### config.mk
export PLATFORM = asap7
export DESIGN_NAME = rst_sequencer
export DESIGN_NICKNAME = d
export VERILOG_FILES = /design/src/rtl/rst_sequencer.sv
export SDC_FILE = /design/constraint.sdc
export NUM_CORES = 1
export LEC_CHECK = 0
export BUFFER_PORTS_ARGS = -buffer_cell BUFx2_ASAP7_75t_R
export CORE_MARGIN = 1
export CORE_UTILIZATION = 40
export CORNER = BC
export DETAILED_ROUTE_END_ITERATION = 10
export SLEW_MARGIN = 20
export SYNTH_ARGS = -nofsm -noshare
export SYNTH_HDL_FRONTEND = slang
export SYNTH_SLANG_ARGS = --single-unit
### constraint.sdc
# times in ps, capacitances in fF
create_clock -name clk -period 220 [get_ports clk]
set_clock_uncertainty 15 [all_clocks]
set_input_delay 22 -clock clk [delete_from_list [all_inputs] [get_ports clk]]
set_output_delay 22 -clock clk [all_outputs]
set_load 5 [all_outputs]
### src/rtl/rst_sequencer.sv
// Reset sequencer: asynchronous assert, synchronised and stretched release,
// software-requested reset pulse, and a sticky record of the last reset cause.
module rst_sequencer #(
   parameter int SYNC_STAGES     = 2,
   parameter int STRETCH_CYCLES  = 16,
   parameter int SW_PULSE_CYCLES = 4
) (
   input  logic       clk,
   input  logic       rstn,
   input  logic       sw_rst_req,
   output logic       rstn_out,
   output logic       busy,
   output logic [1:0] state_o,
   output logic       sw_cause
);

   localparam int MAX_CYCLES = (STRETCH_CYCLES > SW_PULSE_CYCLES) ? STRETCH_CYCLES : SW_PULSE_CYCLES;
   localparam int CNT_W      = $clog2(MAX_CYCLES) + 1;
   localparam logic [CNT_W-1:0] STRETCH_LAST = CNT_W'(STRETCH_CYCLES - 1);
   localparam logic [CNT_W-1:0] PULSE_LAST   = CNT_W'(SW_PULSE_CYCLES - 1);

   typedef enum logic [1:0] {
      HOLD    = 2'd0,
      STRETCH = 2'd1,
      RUN     = 2'd2,
      SW_RST  = 2'd3
   } state_t;

   logic [SYNC_STAGES-1:0] sync;
   logic                   sync_out;
   state_t                 state;
   state_t                 state_nxt;
   logic [CNT_W-1:0]       cnt;
   logic [CNT_W-1:0]       cnt_nxt;
   logic                   rstn_out_nxt;
   logic                   sw_cause_nxt;

   // Release edge of the raw pin is synchronised; assertion bypasses it.
   always_ff @(posedge clk or negedge rstn) begin
      if (!rstn) begin
         sync <= '0;
      end else begin
         sync <= {sync[SYNC_STAGES-2:0], 1'b1};
      end
   end

   assign sync_out = sync[SYNC_STAGES-1];

   always_ff @(posedge clk or negedge rstn) begin
      if (!rstn) begin
         state    <= HOLD;
         cnt      <= '0;
         rstn_out <= 1'b0;
         sw_cause <= 1'b0;
      end else begin
         state    <= state_nxt;
         cnt      <= cnt_nxt;
         rstn_out <= rstn_out_nxt;
         sw_cause <= sw_cause_nxt;
      end
   end

   // rstn_out is computed one edge ahead so the output itself stays a bare flop.
   always_comb begin
      state_nxt    = state;
      cnt_nxt      = cnt;
      rstn_out_nxt = 1'b0;
      sw_cause_nxt = sw_cause;
      case (state)
         HOLD: begin
            cnt_nxt = '0;
            if (sync_out) begin
               state_nxt = STRETCH;
            end
         end
         STRETCH: begin
            if (cnt == STRETCH_LAST) begin
               state_nxt    = RUN;
               cnt_nxt      = '0;
               rstn_out_nxt = 1'b1;
            end else begin
               cnt_nxt = cnt + 1'b1;
            end
         end
         RUN: begin
            cnt_nxt      = '0;
            rstn_out_nxt = 1'b1;
            if (sw_rst_req) begin
               state_nxt    = SW_RST;
               rstn_out_nxt = 1'b0;
               sw_cause_nxt = 1'b1;
            end
         end
         SW_RST: begin
            if (cnt == PULSE_LAST) begin
               state_nxt = STRETCH;
               cnt_nxt   = '0;
            end else begin
               cnt_nxt = cnt + 1'b1;
            end
         end
         default: begin
            state_nxt = HOLD;
            cnt_nxt   = '0;
         end
      endcase
   end

   assign busy    = (state != RUN);
   assign state_o = state;

endmodule
==> flow_summary.ini, run 1 <==
[detailed_routing]
drc_errors = 0
drt-initial-drc-count = 23
viasPerCell = 4.59
dr.pass1.iters = 2
ant_nets = 0
vias = 454
post_drt_wl_per_cell_um = 1.02
routed_wl_um = 101

[timing]
finalCritPeriodShare_pct = 84.3
max_freq_mhz = 5390
tns_ps = 0
rsz0062_at_grt = no
setup_violations = 0
final_max_slew_viol_count = 0
worst_slew_pin_slew_ps = 60.2
slew_headroom_pct = 81.2
hold_violations = 2
min_period_ps = 186
hold_ws_ps = -0.343

[clocking]
cts.repair.resized = 0
ctsRootBufferMaster = BUFx2
insertion_delay_ps = 29
cts_sinks = 11
cts.clk_slew.worst_paths_ps = 15
postCtsSetupBuffers = 0
cts_tree = done
clock_path_buffers = 2
cts_hold_buffers = 3
htree_levels = 1
cts_buffers = 3

[yosys]
ys_seq_elements = 11
synth_warnings = 1
yosysMostFrequentCell = DFFASRHQNx1
synth_area_per_cell_um2 = 0.161
yosysSeqAreaShare_pct = 57.7
synth.top_cell.area_share_pct = 57.7
synth_top_area_cell = DFFASRHQNx1
synth_area_um2 = 7.23
ys_async_sr_fraction_pct = 100
ys_top_cells_by_area = DFFASRHQNx1, INVx1, NAND2x1
synthCells = 45
synth-main-ff-cell = DFFASRHQNx1
ys_types = 21
synth_common_cells = DFFASRHQNx1, INVx1, NAND2x1

[placement]
gp_congestion = 0.484
io_buffers = 7
dpl.hpwl_um = 75.4

[pwr]
pwr_density_cell_nw_per_um2 = 33000
vdd_drop_max_v = 0.00910
p_leak_nw = 4.37

[outcome]
status = finished with violations
violations = hold timing

[global_routing]
grt_max_degree = 12
grt_usage_pct = 3.99
grt_pass1_vias = 449
grt_pass1_wl_um = 177
grt_overflow = 0

[critical_path]
path_class = register to primary output
cp-startpoint = state_o[0]
cp-start-kind = register
cp_data_arrival_time_ps = 149
end_kind = primary output
slowest_stage = DFFASRHQNx1
cp_max_fo = 8
cp_slowest_stage_delay_ps = 66
cp_data_required_time_ps = 183
path_cells = INVx1 -> BUFx2
r2r_start = cnt[0]

[finish]
fillCellCount = 91
area_growth_pct = 31.6
drive_gt1_share_pct = 31.9
antenna_cells = 0
nets = 73
utilization_pct = 55.8

[floorplan]
core_um2 = 17.1
initial_core_util_pct = 42.4
die_area_um2 = 39.1
die_height_um = 6.25
io_pins = 8
die_x_um = 6.25
num_rows = 15

[hold_path]
hold_class = input pin to asynchronous set/reset pin

[flow_run]
maxCapViolations = 0
[power breakdown]
| part | leakage (nW) | switching, mW | internal, mW |
|---|---|---|---|
| Clock | 0.174 | 0.0244 | 0.0241 |
| Combinational | 2.90 | 0.0627 | 0.0675 |
| Sequential | 1.30 | 0.0297 | 0.106 |
[per-layer routing]
metal | track usage, % | part of all wire [%] | vias up | wire (µm)
M4 | 2.09 | 11 | 9 | 11
M5 | 2.97 | 6.9 | 0 | 7
M3 | 6.50 | 44 | 26 | 44
M1 | - | - | 178 | -
M7 | 0 | 0 | - | 0
M6 | 0 | 0 | 0 | 0
M2 | 8.51 | 37 | 241 | 37
[metrics by stage]
stage                     instances  power, mW  worst slack, ps  instance area (µm²)
after floorplan                  56      0.249             54.3                 7.71
after global placement           92      0.268             51.6                 9.01
after detailed placement         92      0.267             50.6                 9.01
after CTS                        99      0.316             33.2                 9.52
after global routing             99      0.326             26.9                 9.52
final                            99      0.314             34.5                 9.52
[worst paths after layout]
check / cells after the start / slack (ps) / endpoint
max in group asynchronous: 3 / 179 / sync[1]
min in group clk: 4 / 2 / sw_cause
hold reg to reg: 1 / 18 / sync[1]
hold / removal: 3 / -0.3 / state_o[1]
setup / recovery: 2 / 34 / state_o[0]
setup reg to reg: 3 / 48 / state_o[0]
[layout make-up]
class / count / area [µm²] / area share, %
multi-input cells: 23 / 2.52 / 26.5
flip-flops and latches: 11 / 4.17 / 43.8
well taps: 30 / 0.875 / 9.19
tie cells: 12 / 0.525 / 5.51
repair buffers: 10 / 0.729 / 7.66
clock buffers: 4 / 0.292 / 3.06
inverters: 9 / 0.408 / 4.29
[cells by family after synthesis]
group           Yosys count  share of synthesized area (%)
compound gates            6                           10.5
xor+xnor                  2                           4.44
buf+inv                  10                           6.85
flops                    11                           57.7
other cells               1                          0.605
simple gates             15                           20.0
[cell usage in the layout (no fill, tap or decap), drive strengths merged]
cell        n
TIEHI      12
OR3         3
AND3        1
AOI22       1
AO21        1
AND4        1
OAI21       1
OA211       1
NAND2       4
AOI211      1
XNOR2       1
DFFASRHQN  11
AND2        2
XOR2        1
INV         9
NOR2        2
BUF        14
OR4         2
AOI21       1
[sequential cells by signal, summed over array words and instances (netlist names)]
signal	cells
sync	2
sw_cause	1
cnt	5
rstn_out	1
state_o	2
[critical path: cells and delay by family (launching register included)]
| kind | cells | cell delay, ps |
|---|---|---|
| buffers and inverters | 2 | 52 |
| DFF | 1 | 66 |
(Power assumes the default switching activity.)
==> run 2: changes to the inputs <==
==> constraint.sdc (replaced) <==
# times in ps, capacitances in fF
create_clock -name clk -period 156 [get_ports clk]
set_clock_uncertainty 15 [all_clocks]
set_input_delay 15.6 -clock clk [delete_from_list [all_inputs] [get_ports clk]]
set_output_delay 15.6 -clock clk [all_outputs]
set_load 5 [all_outputs]
==> run 2 against run 1 <==
  * The flow finishes with violations (setup timing)
  * Clock-buffer cell count did not move
  * Wire length rose by 16%
  * Hold slack improved by 3.9 ps
  * Power up 83%
  * Core utilization rose by 9.8 points
  * Worst setup slack got worse by 36 ps
  * Via count grew 14%
  * Sequential share of layout area fell by 6.6 points
  * Register-to-register slack worse by 50 ps
  * Non-clock buffer count is 15 higher
  * First-iteration DRC count shrank 100%
  * Largest power group is now combinational cells
==> flow_summary.ini, run 2 (synthesized netlist as in run 1, its figures left out) <==
[outcome]
status = finished with violations
violations = setup timing

[finish]
regMostFlops = cnt
multiInputGateArea_um2 = 2.64
antenna_cells = 0
final_cell_mix = BUFx2, BUFx3, TIEHIx1
area_growth_pct = 54.8
utilization_pct = 65.6
largest_reg_flops = 5
stdcell_area_um2 = 11.2
regArea_um2 = 4.17
nets = 88
layoutNonFillerInstCount = 114
drive_gt1_share_pct = 46.4
fillCellCount = 97

[detailed_routing]
post_drt_wl_per_cell_um = 1.03
viasPerCell = 4.54
dr.pass1.iters = 1
routed_wl_um = 117
ant_nets = 0
drt-initial-drc-count = 0
vias = 517
drc_errors = 0

[floorplan]
io_pins = 8
die_x_um = 6.25
core_um2 = 17.1
die_height_um = 6.25
die_area_um2 = 39.1
initial_core_util_pct = 42.4
num_rows = 15

[critical_path]
cp-start-kind = register
end_kind = register
cp_data_arrival_time_ps = 169
cp_data_required_time_ps = 167
path_class = register to register
cp_max_fo = 4

[global_routing]
grt_pass1_wl_um = 205
grt_max_degree = 12
grt_pass1_vias = 527
grt_usage_pct = 4.61
grt_overflow = 0

[timing]
hold_violations = 0
hold_ws_ps = 3.51
slew_headroom_pct = 88.9
min_period_ps = 158
setup_violations = 1
final_max_slew_viol_count = 0
max_freq_mhz = 6350
tns_ps = -1.57
finalCritPeriodShare_pct = 101
worst_slew_pin_slew_ps = 35.4
setup_slack_ps = -1.57
rsz0062_at_grt = yes

[clocking]
cts_buffers = 3
cts.clk_slew.worst_paths_ps = 17
cts_sinks = 11
clock_path_buffers = 2
ctsRootBufferMaster = BUFx2
insertion_delay_ps = 30
htree_levels = 1
cts_tree = done

[pwr]
total_power_mw = 0.574
power.share.clock_pct = 18.7
p_switching_mw = 0.196
p_leak_nw = 6.21
pwr_density_cell_nw_per_um2 = 51300
switching_share_pct = 34.0
p_int_mw = 0.379
pwr-share-seq_pct = 29.7
vdd_drop_max_v = 0.0123
p_comb_share_pct = 51.6

[placement]
place_inst = 100
dpl.hpwl_um = 83.3
gp_congestion = 0.492
dp_slack_ps = 0.305
io_buffers = 7
place_area_um2 = 9.71

[hold_path]
hold_class = input pin to asynchronous set/reset pin

[flow_run]
maxCapViolations = 0
==> run 2: final cells by class <==
cell class,count,area share (%)
Timing Repair Buffer,25,19.0
Multi-Input combinational cell,23,23.6
Sequential cell,11,37.2
Tie cell,12,4.69
Clock buffer,4,4.04
Tap cell,30,7.81
Inverter,9,3.65
==> run 2: power groups by stage <==
stage	clock (mW)	sequential, mW	combinational, mW
after detailed placement	0	0.179	0.242
after global placement	0	0.179	0.243
final	0.107	0.171	0.296
after floorplan	0	0.183	0.168
after global routing	0.112	0.173	0.307
after CTS	0.108	0.170	0.289
==> run 2: critical path, cell delays in order, from the launching register on <==
cell and delay, ps:
DFFASRHQNx1 45, OR4x1 36, OR4x1 31, OA211x2 27
==> run 2: what timing repair did <==
action	in CTS	in global routing
endpoints found under the setup margin	3	5
pin swaps	1	4
setup buffers	5	1
hold buffers	5	0
gates resized for setup	5	2
hold endpoints to repair	13	0
==> run 2: worst paths after layout <==
path / startpoint / end / slack (ps) / cells past startpoint
worst max-delay path: cnt[3] / state_o[0] / -2 / 3
worst min-delay path: rstn / state_o[1] / 4 / 4
worst max register to register: cnt[3] / state_o[0] / -2 / 3
worst min register to register: sync[0] / sync[1] / 17 / 1
max in group asynchronous: rstn / cnt[1] / 111 / 4
min in group clk: sw_rst_req / sw_cause / 6 / 5
==> run 2: routing by layer <==
layer,up-vias,wire length (µm),track usage (%)
M1,208,-,-
M2,275,39,8.26
M3,25,59,9.22
M4,9,13,2.43
M5,0,5,2.85
M6,0,0,0
M7,-,0,0
